The PDK used here is ASAP7 with modified .lib files: the timing, capacitance and power values were changed, while the .lef, .gds and wire RC files are unchanged. All results below are for the modified .lib, and differ from what the original PDK gives.

File: src/rtl/pipe_stage_reg.sv
// Handshaked pipeline stage register with flush, first-wins exception merge and Tnew ageing.
// Define PIPE_SKID_EN for a two-entry skid buffer with a registered in_ready.
module pipe_stage_reg #(
    parameter int DATA_W = 32,
    parameter int DST_W  = 5,
    parameter int TNEW_W = 3,
    parameter int EXC_W  = 7
) (
    input  logic              clk,
    input  logic              reset,
    input  logic              flush_i,
    input  logic              in_valid,
    output logic              in_ready,
    input  logic [31:0]       in_instr,
    input  logic [31:0]       in_pc,
    input  logic [DATA_W-1:0] in_data,
    input  logic [DST_W-1:0]  in_dst,
    input  logic [TNEW_W-1:0] in_tnew,
    input  logic [EXC_W-1:0]  in_exc,
    input  logic              in_bd,
    input  logic [EXC_W-1:0]  stage_exc_i,
    output logic              out_valid,
    input  logic              out_ready,
    output logic [31:0]       out_instr,
    output logic [31:0]       out_pc,
    output logic [DATA_W-1:0] out_data,
    output logic [DST_W-1:0]  out_dst,
    output logic [TNEW_W-1:0] out_tnew,
    output logic [EXC_W-1:0]  out_exc,
    output logic              out_bd
);

    typedef struct packed {
        logic [31:0]       instr;
        logic [31:0]       pc;
        logic [DATA_W-1:0] data;
        logic [DST_W-1:0]  dst;
        logic [TNEW_W-1:0] tnew;
        logic [EXC_W-1:0]  exc;
        logic              bd;
    } entry_t;

    localparam logic [TNEW_W-1:0] ONE_T = TNEW_W'(1);

    function automatic entry_t age(input entry_t e);
        entry_t a;
        a = e;
        if (a.tnew != '0) a.tnew = a.tnew - ONE_T;
        return a;
    endfunction

    logic [EXC_W-1:0] w_exc;
    entry_t           w_cap;
    logic             w_acc;
    logic             w_drn;
    logic             r_valid;
    entry_t           r_main;

    // An exception raised earlier in the pipe outranks one raised by this stage.
    assign w_exc = (in_exc != '0) ? in_exc : stage_exc_i;

    always_comb begin
        w_cap       = '0;
        w_cap.instr = in_instr;
        w_cap.pc    = in_pc;
        w_cap.data  = in_data;
        w_cap.bd    = in_bd;
        w_cap.exc   = w_exc;
        w_cap.dst   = (w_exc != '0) ? '0 : in_dst;
        w_cap.tnew  = (w_exc != '0 || in_tnew == '0) ? '0 : in_tnew - ONE_T;
    end

    assign w_acc = in_valid & in_ready;
    assign w_drn = r_valid & out_ready;

`ifdef PIPE_SKID_EN
    logic   r_skid_vld;
    entry_t r_skid;

    assign in_ready = reset & (flush_i | ~r_skid_vld);

    // Skid is only ever occupied while main is occupied.
    always_ff @(posedge clk) begin
        if (!reset || flush_i) begin
            r_valid    <= 1'b0;
            r_main     <= '0;
            r_skid_vld <= 1'b0;
            r_skid     <= '0;
        end else if (!r_valid) begin
            r_valid <= w_acc;
            r_main  <= w_acc ? w_cap : '0;
        end else if (w_drn) begin
            if (r_skid_vld) begin
                r_main     <= age(r_skid);
                r_skid_vld <= 1'b0;
                r_skid     <= '0;
            end else if (w_acc) begin
                r_main <= w_cap;
            end else begin
                r_valid <= 1'b0;
                r_main  <= '0;
            end
        end else begin
            r_main <= age(r_main);
            if (w_acc) begin
                r_skid_vld <= 1'b1;
                r_skid     <= w_cap;
            end else if (r_skid_vld) begin
                r_skid <= age(r_skid);
            end
        end
    end
`else
    assign in_ready = reset & (flush_i | ~r_valid | out_ready);

    always_ff @(posedge clk) begin
        if (!reset || flush_i) begin
            r_valid <= 1'b0;
            r_main  <= '0;
        end else if (w_acc) begin
            r_valid <= 1'b1;
            r_main  <= w_cap;
        end else if (w_drn) begin
            r_valid <= 1'b0;
            r_main  <= '0;
        end else if (r_valid) begin
            r_main <= age(r_main);
        end
    end
`endif

    assign out_valid = r_valid;
    assign out_instr = r_main.instr;
    assign out_pc    = r_main.pc;
    assign out_data  = r_main.data;
    assign out_dst   = r_main.dst;
    assign out_tnew  = r_main.tnew;
    assign out_exc   = r_main.exc;
    assign out_bd    = r_main.bd;

endmodule

File: config.mk
export PLATFORM = asap7
export DESIGN_NAME = pipe_stage_reg
export DESIGN_NICKNAME = d
export VERILOG_FILES = /design/src/rtl/pipe_stage_reg.sv
export SDC_FILE = /design/constraint.sdc
export NUM_CORES = 1
export LEC_CHECK = 0
export BUFFER_PORTS_ARGS = -buffer_cell BUFx2_ASAP7_75t_R
export CORE_MARGIN = 1.2
export CORE_UTILIZATION = 35
export CORNER = TC
export CTS_CLUSTER_SIZE = 25
export DETAILED_ROUTE_END_ITERATION = 8
export GPL_TIMING_DRIVEN = 0
export PLACE_DENSITY = 0.69
export SYNTH_ARGS = -nofsm -noshare
export SYNTH_HDL_FRONTEND = slang
export SYNTH_SLANG_ARGS = --single-unit
export TC_NLDM_LIB_FILES = /design/modified/asap7sc7p5t_AO_RVT_TT_nldm_211120.lib /design/modified/asap7sc7p5t_INVBUF_RVT_TT_nldm_220122.lib /design/modified/asap7sc7p5t_OA_RVT_TT_nldm_211120.lib /design/modified/asap7sc7p5t_SIMPLE_RVT_TT_nldm_211120.lib /design/modified/asap7sc7p5t_SEQ_RVT_TT_nldm_220123.lib
File: constraint.sdc
# times in ps, capacitances in fF
create_clock -name clk -period 441 [get_ports clk]
set_input_delay 88.2 -clock clk [delete_from_list [all_inputs] [get_ports clk]]
set_output_delay 88.2 -clock clk [all_outputs]
set_load 1 [all_outputs]
File: asap7_excerpts/config.mk
# From asap7/config.mk (excerpt)
# The design's config.mk overrides what is set with ?=.
export DONT_USE_CELLS          = *x1p*_ASAP7* *xp*_ASAP7*
export DONT_USE_CELLS          += SDF* ICG*
export IO_PLACER_H             ?= M4
export IO_PLACER_V             ?= M5
export PLACE_DENSITY ?= 0.60
export MIN_ROUTING_LAYER       ?= M2
export MIN_CLK_ROUTING_LAYER   ?= M4
export MAX_ROUTING_LAYER       ?= M7
File: asap7_excerpts/tech.lef
# From asap7/lef/asap7_tech_1x_201209.lef (excerpt)
LAYER M2
  TYPE ROUTING ;
  DIRECTION HORIZONTAL ;
  WIDTH 0.018 ;
  PITCH 0.045 0.036 ;
END M2
LAYER M3
  TYPE ROUTING ;
  DIRECTION VERTICAL ;
  PITCH 0.036 ;
  WIDTH 0.018 ;
END M3
LAYER M4
  TYPE ROUTING ;
  DIRECTION HORIZONTAL ;
  PITCH 0.048 ;
  WIDTH 0.024 ;
END M4
LAYER M5
  TYPE ROUTING ;
  DIRECTION VERTICAL ;
  PITCH 0.048 ;
  WIDTH 0.024 ;
END M5
LAYER M6
  TYPE ROUTING ;
  DIRECTION HORIZONTAL ;
  PITCH 0.064 ;
  WIDTH 0.032 ;
END M6
LAYER M7
  TYPE ROUTING ;
  DIRECTION VERTICAL ;
  PITCH 0.064 ;
  WIDTH 0.032 ;
  TYPE ROUTING ;
  DIRECTION VERTICAL ;
END M7
# From asap7/lef/asap7sc7p5t_28_R_1x_220121a.lef (excerpt)
SITE asap7sc7p5t
  CLASS CORE ;
  SIZE 0.054 BY 0.270 ;
END asap7sc7p5t
File: asap7_excerpts/setRC.tcl
# From asap7/setRC.tcl (excerpt)
# kohm/um and fF/um, for estimates until the routed wires are extracted.
set_layer_rc -layer M2 -resistance 4.62311E-02 -capacitance 1.84542E-01
set_layer_rc -layer M3 -resistance 3.63251E-02 -capacitance 1.53955E-01
set_layer_rc -layer M4 -resistance 2.03083E-02 -capacitance 1.89434E-01
set_layer_rc -layer M5 -resistance 1.93005E-02 -capacitance 1.71593E-01
set_layer_rc -layer M6 -resistance 1.18619E-02 -capacitance 1.76146E-01
set_layer_rc -layer M7 -resistance 1.25311E-02 -capacitance 1.47030E-01
set_wire_rc -signal -resistance 3.23151E-02 -capacitance 1.73323E-01
set_wire_rc -clock -resistance 5.13971E-02 -capacitance 1.44549E-01
File: asap7_excerpts/modified/cells.lib
/* modified .lib: these are not the original PDK's values */
/* Excerpt of the modified library that the flow read. It holds, for a selection of cell families,
   the type with the most instances after synthesis. Some cells of the worst setup path after
   synthesis are included. Some of that path's arcs have their delay table, with only the index
   points near the path's slews and loads. Of an arc's conditions, only those that set its delay on
   the path are kept. Further tables are examples, with their first few index points only. All files
   have the units and conditions of the first. Everything else is left out. */
/* /design/modified/asap7sc7p5t_AO_RVT_TT_nldm_211120.lib (modified) */
library (asap7sc7p5t_AO_RVT_TT_nldm_211120) {
  delay_model : table_lookup;
  capacitive_load_unit (1,ff);
  leakage_power_unit : "1pW";
  time_unit : "1ps";
  voltage_unit : "1V";
  nom_voltage : 0.7;
  lu_table_template (delay_template_7x7_x1) {
    variable_1 : input_net_transition;
    variable_2 : total_output_net_capacitance;
  }
  power_lut_template (power_template_7x7_x1) {
    variable_1 : input_transition_time;
    variable_2 : total_output_net_capacitance;
  }
  cell (AO22x1_ASAP7_75t_R) {
    area : 0.13122;
    leakage_power () {
      value : 92.127;
    }
    pin (Y) {
      direction : output;
      function : "(A1 * A2) + (B1 * B2)";
      timing () {
        related_pin : "B1";
        timing_sense : positive_unate;
        timing_type : combinational;
        when : "(!A1 * A2 * B2)";
        cell_rise (delay_template_7x7_x1) {
          index_1 ("20, 40, 80");
          index_2 ("0.72, 1.44");
          values ( \
            "23.3157, 26.8447", \
            "26.9509, 30.5629", \
            "32.3752, 36.0872" \
          );
        }
      }
      internal_power () {
        related_pin : "B2";
        when : "(!A1 * !A2 * B1)";
        rise_power (power_template_7x7_x1) {
          index_1 ("5, 10, 20");
          index_2 ("0.72, 1.44, 2.88");
          values ( \
            "0.0809242, 0.0842408, 0.0873795", \
            "0.0787176, 0.0816956, 0.0849046", \
            "0.0749882, 0.0769484, 0.0799289" \
          );
        }
      }
    }
    pin (A1) {
      direction : input;
      capacitance : 0.518868;
    }
    pin (A2) {
      direction : input;
      capacitance : 0.567921;
    }
    pin (B1) {
      direction : input;
      capacitance : 0.551735;
    }
    pin (B2) {
      direction : input;
      capacitance : 0.588584;
    }
  }
}
/* /design/modified/asap7sc7p5t_INVBUF_RVT_TT_nldm_220122.lib (modified) */
library (asap7sc7p5t_INVBUF_RVT_TT_nldm_211120) {
  lu_table_template (delay_template_7x7_x1) {
    variable_1 : input_net_transition;
    variable_2 : total_output_net_capacitance;
  }
  cell (BUFx2_ASAP7_75t_R) {
    area : 0.0729;
    leakage_power () {
      value : 76.3986;
    }
    pin (Y) {
      direction : output;
      function : "A";
    }
    pin (A) {
      direction : input;
      capacitance : 0.598392;
    }
  }
  cell (BUFx6f_ASAP7_75t_R) {
    area : 0.1458;
    pin (Y) {
      direction : output;
      function : "A";
      timing () {
        related_pin : "A";
        timing_sense : positive_unate;
        timing_type : combinational;
        cell_rise (delay_template_7x7_x1) {
          index_1 ("20, 40, 80, 160");
          index_2 ("2.88, 5.76, 11.52, 23.04");
          values ( \
            "23.6706, 26.5586, 31.6477, 41.1751", \
            "29.6524, 32.6288, 37.7738, 47.3489", \
            "37.8088, 40.9249, 46.1594, 55.7468", \
            "48.5105, 51.9622, 57.4632, 67.0825" \
          );
        }
      }
    }
    pin (A) {
      direction : input;
      capacitance : 1.34721;
    }
  }
  cell (INVx1_ASAP7_75t_R) {
    area : 0.04374;
    leakage_power () {
      value : 42.9734;
    }
    pin (Y) {
      direction : output;
      function : "!A";
      timing () {
        related_pin : "A";
        timing_sense : negative_unate;
        timing_type : combinational;
        cell_rise (delay_template_7x7_x1) {
          index_1 ("5, 10, 20");
          index_2 ("0.72, 1.44");
          values ( \
            "10.0154, 14.2698", \
            "12.6141, 16.8431", \
            "16.8101, 22.1395" \
          );
        }
      }
    }
    pin (A) {
      direction : input;
      capacitance : 0.626127;
    }
  }
}
/* /design/modified/asap7sc7p5t_OA_RVT_TT_nldm_211120.lib (modified) */
library (asap7sc7p5t_OA_RVT_TT_nldm_211120) {
  lu_table_template (delay_template_7x7_x1) {
    variable_1 : input_net_transition;
    variable_2 : total_output_net_capacitance;
  }
  cell (OA211x2_ASAP7_75t_R) {
    area : 0.11664;
    leakage_power () {
      value : 74.4696;
    }
    pin (Y) {
      direction : output;
      function : "(A1 * B * C) + (A2 * B * C)";
      timing () {
        related_pin : "A1";
        timing_sense : positive_unate;
        timing_type : combinational;
        cell_fall (delay_template_7x7_x1) {
          index_1 ("10, 20, 40");
          index_2 ("1.44, 2.88");
          values ( \
            "50.3427, 56.3585", \
            "53.9268, 59.9745", \
            "61.5273, 67.4964" \
          );
        }
      }
    }
    pin (A1) {
      direction : input;
      capacitance : 0.571068;
    }
    pin (A2) {
      direction : input;
      capacitance : 0.604782;
    }
    pin (B) {
      direction : input;
      capacitance : 0.46076;
    }
    pin (C) {
      direction : input;
      capacitance : 0.473211;
    }
  }
}
/* /design/modified/asap7sc7p5t_SIMPLE_RVT_TT_nldm_211120.lib (modified) */
library (asap7sc7p5t_SIMPLE_RVT_TT_nldm_211120) {
  lu_table_template (delay_template_7x7_x1) {
    variable_1 : input_net_transition;
    variable_2 : total_output_net_capacitance;
  }
  power_lut_template (power_template_7x7_x1) {
    variable_1 : input_transition_time;
    variable_2 : total_output_net_capacitance;
  }
  cell (AND2x2_ASAP7_75t_R) {
    area : 0.08748;
    leakage_power () {
      value : 101.854;
    }
    pin (Y) {
      direction : output;
      function : "(A * B)";
      timing () {
        related_pin : "B";
        timing_sense : positive_unate;
        timing_type : combinational;
        cell_rise (delay_template_7x7_x1) {
          index_1 ("10, 20");
          index_2 ("1.44, 2.88");
          values ( \
            "26.7233, 31.3022", \
            "30.5944, 35.1395" \
          );
        }
      }
      internal_power () {
        related_pin : "B";
        rise_power (power_template_7x7_x1) {
          index_1 ("5, 10, 20");
          index_2 ("1.44, 2.88, 5.76");
          values ( \
            "0.105058, 0.109814, 0.114685", \
            "0.103029, 0.107733, 0.112715", \
            "0.0993738, 0.102104, 0.106448" \
          );
        }
      }
    }
    pin (A) {
      direction : input;
      capacitance : 0.628324;
    }
    pin (B) {
      direction : input;
      capacitance : 0.684219;
    }
  }
  cell (NAND3x1_ASAP7_75t_R) {
    area : 0.16038;
    leakage_power () {
      value : 97.0984;
    }
    pin (Y) {
      direction : output;
      function : "(!A) + (!B) + (!C)";
      timing () {
        related_pin : "A";
        timing_sense : negative_unate;
        timing_type : combinational;
        cell_rise (delay_template_7x7_x1) {
          index_1 ("5, 10");
          index_2 ("0.72, 1.44");
          values ( \
            "13.9963, 18.5933", \
            "16.356, 20.9792" \
          );
        }
      }
    }
    pin (A) {
      direction : input;
      capacitance : 1.46175;
    }
    pin (B) {
      direction : input;
      capacitance : 1.42417;
    }
    pin (C) {
      direction : input;
      capacitance : 1.36504;
    }
  }
  cell (NOR2x1_ASAP7_75t_R) {
    area : 0.08748;
    leakage_power () {
      value : 66.4709;
    }
    pin (Y) {
      direction : output;
      function : "(!A * !B)";
      timing () {
        related_pin : "A";
        timing_sense : negative_unate;
        timing_type : combinational;
        cell_rise (delay_template_7x7_x1) {
          index_1 ("5, 10");
          index_2 ("0.72, 1.44, 2.88");
          values ( \
            "14.1491, 18.4264, 26.8526", \
            "16.4414, 20.7524, 29.2225" \
          );
        }
      }
    }
    pin (A) {
      direction : input;
      capacitance : 1.43194;
    }
    pin (B) {
      direction : input;
      capacitance : 1.45457;
    }
  }
  cell (OR3x1_ASAP7_75t_R) {
    area : 0.08748;
    leakage_power () {
      value : 46.4297;
    }
    pin (Y) {
      direction : output;
      function : "(A) + (B) + (C)";
      timing () {
        related_pin : "A";
        timing_sense : positive_unate;
        timing_type : combinational;
        cell_rise (delay_template_7x7_x1) {
          index_1 ("5, 10");
          index_2 ("0.72, 1.44, 2.88");
          values ( \
            "13.4377, 16.5286, 22.4025", \
            "15.1302, 18.2152, 24.0984" \
          );
        }
      }
    }
    pin (A) {
      direction : input;
      capacitance : 0.786707;
    }
    pin (B) {
      direction : input;
      capacitance : 0.735572;
    }
    pin (C) {
      direction : input;
      capacitance : 0.735953;
    }
  }
  cell (XNOR2x2_ASAP7_75t_R) {
    area : 0.16038;
    leakage_power () {
      value : 158.48;
    }
    pin (Y) {
      direction : output;
      function : "(A * B) + (!A * !B)";
      timing () {
        related_pin : "A";
        timing_sense : positive_unate;
        timing_type : combinational;
        when : "B";
        cell_rise (delay_template_7x7_x1) {
          index_1 ("5, 10");
          index_2 ("1.44, 2.88, 5.76");
          values ( \
            "26.366, 30.8157, 38.4571", \
            "27.7562, 32.2053, 39.8482" \
          );
        }
      }
    }
    pin (A) {
      direction : input;
      capacitance : 0.982382;
    }
    pin (B) {
      direction : input;
      capacitance : 0.949751;
    }
  }
}
/* /design/modified/asap7sc7p5t_SEQ_RVT_TT_nldm_220123.lib (modified) */
library (asap7sc7p5t_SEQ_RVT_TT_nldm_220123) {
  lu_table_template (delay_template_7x7) {
    variable_1 : input_net_transition;
    variable_2 : total_output_net_capacitance;
  }
  power_lut_template (passive_power_template_7x1) {
    variable_1 : input_transition_time;
  }
  cell (DFFHQNx1_ASAP7_75t_R) {
    area : 0.2916;
    leakage_power () {
      value : 103.382;
    }
    pin (QN) {
      direction : output;
      function : "IQN";
      timing () {
        related_pin : "CLK";
        timing_sense : non_unate;
        timing_type : rising_edge;
        cell_fall (delay_template_7x7) {
          index_1 ("5, 10");
          index_2 ("0.72, 1.44");
          values ( \
            "64.463, 71.8933", \
            "66.9321, 74.3604" \
          );
        }
      }
    }
    pin (CLK) {
      direction : input;
      capacitance : 0.612409;
      internal_power () {
        when : "(!D * !QN)";
        fall_power (passive_power_template_7x1) {
          index_1 ("5, 10");
          values ( \
            "0.321349, 0.319427" \
          );
        }
      }
    }
    pin (D) {
      direction : input;
      capacitance : 0.72088;
    }
    ff (IQN,IQNN) {
      clocked_on : "CLK";
      next_state : "!D";
    }
  }
}
# results with the modified .lib
After elaboration in Yosys (flattened, before gate mapping)
Cells that the tools add are included.
{"block": "op_classes", "n_addsub": 2, "order_cmp": 0, "muxes": 9, "n_reduce_logical": 11, "bitwise_logic": 6, "shift": 0, "n_div": 0, "eq_ne": 0, "multipliers": 0}
{"operator": "$mux 112", "n": 2}
{"operator": "$reduce_bool 7->1", "n": 2}
{"operator": "$mux 11", "n": 1}
{"operator": "$reduce_bool 3->1", "n": 3}
{"operator": "$mux 7", "n": 1}
{"operator": "$mux 3", "n": 2}
{"operator": "$sub 3x1->3 const B", "n": 2}
{"operator": "$mux 5", "n": 1}
{"operator": "$and 1x1->1", "n": 3}
{"operator": "$logic_not 3->1", "n": 1}
{"operator": "$logic_or 1x1->1", "n": 2}
{"operator": "$mux 1", "n": 2}
{"operator": "$or 1x1->1", "n": 2}
{"operator": "$reduce_and 2->1", "n": 1}
{"operator": "$reduce_bool 2->1", "n": 1}
{"operator": "$logic_not 1->1", "n": 1}
{"operator": "$not 1->1", "n": 1}
{"block": "word_totals", "word_cells": 36, "rom_bits": 0, "inputBits": 124, "output_inout_bits": 114, "n_memories": 0, "latch_bits": 0, "ram_bits": 0, "regBits": 113}

Depth between registers and ports, before layout
{"block": "depth", "depth_word": 7, "mapped_depth": 7, "ltp_nobuf": 4}

Worst setup path before layout
No wires, ideal clock.
{"block": "synth_timing", "kind": "register to register", "startpoint": "reg r_valid (netlist: out_valid)", "endpoint": "reg r_main, in the netlist out_data[11]", "stages_incl_launch_ff": 8, "required_time_ps": 412.1, "arrival_time_ps": 311.7, "n_path_buf": 3, "slack_ps": 100.4, "synth_period_minus_slack_ps": 340.6, "setup_time_ps": 28.9, "cell_sequence": "DFFHQNx1 > BUFx6f > OA211x2 > AOI21x1 > BUFx6f > BUFx3 > AO22x1 > AND2x2"}
{"block": "synth_via", "elab_chain_len": 6, "elab_cells_between_ends": 8, "classes_between": "1 x mux; 6 x bitwise; 1 x reduce/logical"}
{"item": "start: declaration", "line_no": "56", "rtl": "logic r_valid;"}
{"item": "start signal: assignment", "line_no": "118", "rtl": "r_valid <= 1'b0;"}
{"item": "start signal: assignment", "line_no": "121", "rtl": "r_valid <= 1'b1;"}
{"item": "start signal: assignment", "line_no": "124", "rtl": "r_valid <= 1'b0;"}
{"item": "$not 1->1", "line_no": "114", "rtl": "assign in_ready = reset & (flush_i | ~r_valid | out_ready);"}
{"item": "$or 1x1->1 (2 in series)", "line_no": "114"}
{"item": "$and 1x1->1", "line_no": "114"}
{"item": "$and 1x1->1", "line_no": "73", "rtl": "assign w_acc = in_valid & in_ready;"}
{"item": "$mux 112 / $reduce_bool 2->1 (equally long branches)"}
{"item": "end signal: assignment", "line_no": "122", "rtl": "r_main <= w_cap;"}
{"item": "end signal: assignment", "line_no": "127", "rtl": "r_main <= age(r_main);"}
{"item": "end: declaration", "line_no": "57", "rtl": "entry_t r_main;"}
Several ways; a longest one is shown, not always the timed one.
A chain may end at the register's enable or synchronous reset.

Worst setup path after layout
{"block": "layout_timing", "startpoint": "reg r_valid (netlist: out_valid)", "endpoint": "out in_ready"}
{"block": "layout_via", "elab_chain_len": 4}
{"item": "$not 1->1", "line_no": "114"}
{"item": "$or 1x1->1 (2 in series)", "line_no": "114"}
{"item": "$and 1x1->1", "line_no": "114"}
{"item": "end: declaration", "line_no": "13", "rtl": "output logic in_ready,"}
Every way passes these cells.

The excerpt's cells in the synthesized netlist
{"lib_cell": "INVx1", "n": 115, "total_area_um2": 5.030}
{"lib_cell": "DFFHQNx1", "n": 113, "total_area_um2": 32.951}
{"lib_cell": "AND2x2", "n": 102, "total_area_um2": 8.923}
{"lib_cell": "AO22x1", "n": 99, "total_area_um2": 12.991}
{"lib_cell": "BUFx2", "n": 27, "total_area_um2": 1.968}
{"lib_cell": "NOR2x1", "n": 4, "total_area_um2": 0.350}
{"lib_cell": "OR3x1", "n": 4, "total_area_um2": 0.350}
{"lib_cell": "XNOR2x2", "n": 2, "total_area_um2": 0.321}
{"lib_cell": "BUFx6f", "n": 2, "total_area_um2": 0.292}
{"lib_cell": "OA211x2", "n": 2, "total_area_um2": 0.233}
{"lib_cell": "NAND3x1", "n": 1, "total_area_um2": 0.160}
{"lib_cell": "other types (13)", "n": 40, "total_area_um2": 4.243}
{"lib_cell": "total", "n": 511, "total_area_um2": 67.812}

Cell delays on the worst setup path before layout
No wires, ideal clock.
{"block": "synth_launch", "kind": "register to register", "launch_clk_at_ps": 0.0}
{"lib_cell": "DFFHQNx1", "pins": "CLK -> QN", "edge_in_out": "rise -> fall", "input_transition_ps": 0.0, "output_load_fF": 1.35, "cell_delay_ps": 68.5}
{"lib_cell": "BUFx6f", "pins": "A -> Y", "edge_in_out": "fall -> fall", "input_transition_ps": 34.3, "output_load_fF": 6.10, "cell_delay_ps": 33.7}
{"lib_cell": "OA211x2", "pins": "A1 -> Y", "edge_in_out": "fall -> fall", "input_transition_ps": 14.9, "output_load_fF": 2.80, "cell_delay_ps": 57.8}
{"lib_cell": "AOI21x1", "pins": "B -> Y", "edge_in_out": "fall -> rise", "input_transition_ps": 31.0, "output_load_fF": 4.94, "cell_delay_ps": 34.5}
{"lib_cell": "BUFx6f", "pins": "A -> Y", "edge_in_out": "rise -> rise", "input_transition_ps": 50.4, "output_load_fF": 7.25, "cell_delay_ps": 36.1}
{"lib_cell": "BUFx3", "pins": "A -> Y", "edge_in_out": "rise -> rise", "input_transition_ps": 19.4, "output_load_fF": 5.52, "cell_delay_ps": 31.7}
{"lib_cell": "AO22x1", "pins": "B1 -> Y", "edge_in_out": "rise -> rise", "input_transition_ps": 24.5, "output_load_fF": 0.68, "cell_delay_ps": 24.0}
{"lib_cell": "AND2x2", "pins": "B -> Y", "edge_in_out": "rise -> rise", "input_transition_ps": 12.6, "output_load_fF": 0.72, "cell_delay_ps": 25.4}
{"block": "synth_path_end", "arrival_time_ps": 311.7, "required_time_ps": 412.1, "slack_ps": 100.4}

# results with the modified .lib
==> run summary <==
======================================================================================
Total length of routed wires                                                   1696 um
# Max-Cap Violations                                                                 0
Pin count of the biggest net entering global routing                                17
Synthesis-to-layout area growth                                                 37.37%
Clock-pin slew on the worst setup and hold paths                                 19 ps
Synthesized area                                                           67.81 sq um
Setup TNS Final                                                                   0 ps
Startpoint type of the worst setup path                                       register
Via count                                                                         5243
Peak supply drop                                                              1.955 mV
Share of final-layout standard cells stronger than drive strength 1             53.44%
Clock buffers created by TritonCTS                                                  17
Worst-skew pair later-pin latency                                               106 ps
Overflow left after global routing                                                   0
Switch Pwr                                                                    198.7 uW
Most common cell after layout, fill and taps aside                        BUFx2_ASAP7_75t_R
Max Buffers Root-to-Sink                                                             2
Placed cell count                                                                  848
Total routing usage reported by global routing                                  7.705%
Final worst clock skew                                                        6.798 ps
Yosys reg bits                                                                     113
Port-buffer cells                                                                  237
# rows                                                                              50
Max-Slew Margin vs Limit                                                        63.17%
Width of the die                                                              16.32 um
CTS tree                                                                          done
RSZ-0062 raised after global routing                                             false
Clock sink count                                                                   113
Non-filler cells, final                                                            884
Count of hold-fix buffers inserted at cts                                            5
Worst Setup End Kind                                                        output pin
Cell area power density                                                   5710 nW/um^2
Path category of the worst min-delay check                                input port to register
Post-detail-place hpwl                                                         1319 um
Critical path required time                                                     353 ps
Antenna diodes                                                                       0
Final Critical Period                                                         392.9 ps
Critical path data arrival time                                                 305 ps
Core area                                                                  186.6 sq um
Synth Area per Inst                                                       0.1327 sq um
Clock network power share                                                        53.7%
I/O Pins                                                                           238
Detail-routed net length per standard cell                                    1.919 um
Via count of the first global-routing pass                                        5030
Total iterations of the first detailed-routing run                                   3
Number of vias per cell                                                          5.931
Actual transition at the worst max-transition pin                             117.9 ps
Share of synthesized area occupied by flip-flops and latches                    48.59%
Number of instances in the synthesized netlist                                     511
Overall die area                                                           266.3 sq um
Setup CP Type                                                             register to output pin
Relative contribution of sequential cells to total power                         33.1%
Maximum fanout along the worst path                                                  7
Commonest cells after routing, fill and taps aside                        BUFx2_ASAP7_75t_R, INVx1_ASAP7_75t_R, DFFHQNx1_ASAP7_75t_R
Warnings from Yosys                                                                  1
Antenna-violating nets left                                                          0
Max-slew violations                                                                  0
Die outline height                                                            16.32 um
Combinational power share                                                        13.2%
Number of distinct standard cells referenced by the synthesized netlist             24
Synth Net Count                                                                    635
Status                                                                    finished clean
Cell internal power dissipation                                               333.1 uW
DRC marker count from the first detailed-route iteration                            44
Share of the cycle needed by the critical path after routing                    89.08%
Peak Freq                                                                     2545 MHz
Starting density of the core                                                    36.34%
Lkg Pwr                                                                     0.05278 uW
Hold WS                                                                       19.74 ps
Root Driver                                                               BUFx4_ASAP7_75t_R
Number of setup buffers added after CTS                                              0
Number of endpoints with negative hold slack in the final report                     0
Global placement routability congestion                                         0.5460
Total Nets Final                                                                   896
Global-route wire length before repair                                         2563 um
# H-tree levels                                                                      4
Sw Share                                                                        37.36%
PostCTS Resize Cnt                                                                   0
Setup-failing EPs final                                                              0
DRC errors left                                                                      0
Fill cell count                                                                    980
======================================================================================
## synth_stat cells
cell | count | area [sq um]
INVx1_ASAP7_75t_R | 115 | 5.030
DFFHQNx1_ASAP7_75t_R | 113 | 32.95
AND2x2_ASAP7_75t_R | 102 | 8.923
AO22x1_ASAP7_75t_R | 99 | 12.99
BUFx2_ASAP7_75t_R | 27 | 1.968
AO32x1_ASAP7_75t_R | 12 | 1.400
AO21x1_ASAP7_75t_R | 8 | 0.6998
BUFx3_ASAP7_75t_R | 6 | 0.5249
NOR2x1_ASAP7_75t_R | 4 | 0.3499
OR3x1_ASAP7_75t_R | 4 | 0.3499
AND3x1_ASAP7_75t_R | 2 | 0.1750
AOI211x1_ASAP7_75t_R | 2 | 0.3499
BUFx6f_ASAP7_75t_R | 2 | 0.2916
OA211x2_ASAP7_75t_R | 2 | 0.2333
OA21x2_ASAP7_75t_R | 2 | 0.2041
OR4x1_ASAP7_75t_R | 2 | 0.2041
XNOR2x2_ASAP7_75t_R | 2 | 0.3208
AND4x1_ASAP7_75t_R | 1 | 0.1021
AND4x2_ASAP7_75t_R | 1 | 0.1166
AOI21x1_ASAP7_75t_R | 1 | 0.1166
AOI221x1_ASAP7_75t_R | 1 | 0.2041
INVx2_ASAP7_75t_R | 1 | 0.05832
NAND3x1_ASAP7_75t_R | 1 | 0.1604
OR2x2_ASAP7_75t_R | 1 | 0.08748
## through the flow
step	utilization (%)	total power (uW)	worst slack (ps)	cell area, sq um
after global placement	47.16	252.7	38.57	88.00
after floorplan	-	224.2	100.4	67.81
final	49.91	531.9	48.15	93.15
after detailed placement	47.16	252.7	34.31	88.00
after global routing	49.91	550.7	38.13	93.15
after CTS	49.91	537.4	45.83	93.15
## critical path, cell delays in order (launching register included)
cell and delay (ps):
DFFHQNx1_ASAP7_75t_R 78, BUFx6f_ASAP7_75t_R 34, OR3x1_ASAP7_75t_R 33, AND2x2_ASAP7_75t_R 28
BUFx2_ASAP7_75t_R 25
## path summary, 6_finish.rpt
path,end,cells past startpoint,startpoint,slack (ps)
hold reg to reg,out_exc[1],2,out_exc[1],88
hold / removal,out_dst[2],3,in_dst[2],20
setup reg to reg,out_data[24],7,out_valid,58
setup / recovery,in_ready,4,out_valid,48
## layout make-up
| type | instances | area (sq um) | area share, % |
|---|---|---|---|
| Sequential cell | 113 | 32.95 | 35.37 |
| Multi-Input combinational cell | 247 | 26.99 | 28.97 |
| Timing Repair Buffer | 242 | 17.64 | 18.94 |
| Inverter | 116 | 5.088 | 5.463 |
| Clock buffer | 19 | 3.572 | 3.835 |
| Tap cell | 100 | 2.916 | 3.130 |
| Buffer | 35 | 2.785 | 2.990 |
| Clock inverter | 12 | 1.210 | 1.299 |
## power groups by stage
stage / Sequential, uW / Combinational, uW / Clock (uW)
after floorplan: 182 / 41.8 / 0
final: 176 / 70.4 / 285
after CTS: 176 / 71.2 / 290
after global placement: 183 / 70.2 / 0
after detailed placement: 183 / 70.1 / 0
after global routing: 176 / 75.2 / 299
## layer usage
| layer | global-route usage (%) | up-vias | share of wire, % | routed length (um) |
|---|---|---|---|---|
| M7 | 0 | - | 0 | 0 |
| M5 | 4.836 | 0 | 10 | 176 |
| M4 | 4.239 | 152 | 11 | 194 |
| M2 | 15.71 | 2566 | 37 | 632 |
| M6 | 0 | 0 | 0 | 0 |
| M3 | 13.51 | 340 | 41 | 692 |
| M1 | - | 2185 | - | - |
## flip-flops by register name, summed over array words and instances, names as in the netlist
| name | flops |
|---|---|
| out_bd | 1 |
| out_instr | 32 |
| out_data | 32 |
| out_exc | 7 |
| out_tnew | 3 |
| out_dst | 5 |
| out_pc | 32 |
| out_valid | 1 |
## kinds of logic (layout without fill, tap and decap cells)
kind of cell,Yosys count,in the layout,synth area share [%]
flip-flops,113,113,48.59
AO/OA/AOI/OAI,127,127,23.89
XOR/XNOR,2,2,0.4730
AND/OR/NAND/NOR,118,118,15.44
buffers and inverters,151,424,11.61
Power figures use the tool's default switching activity.
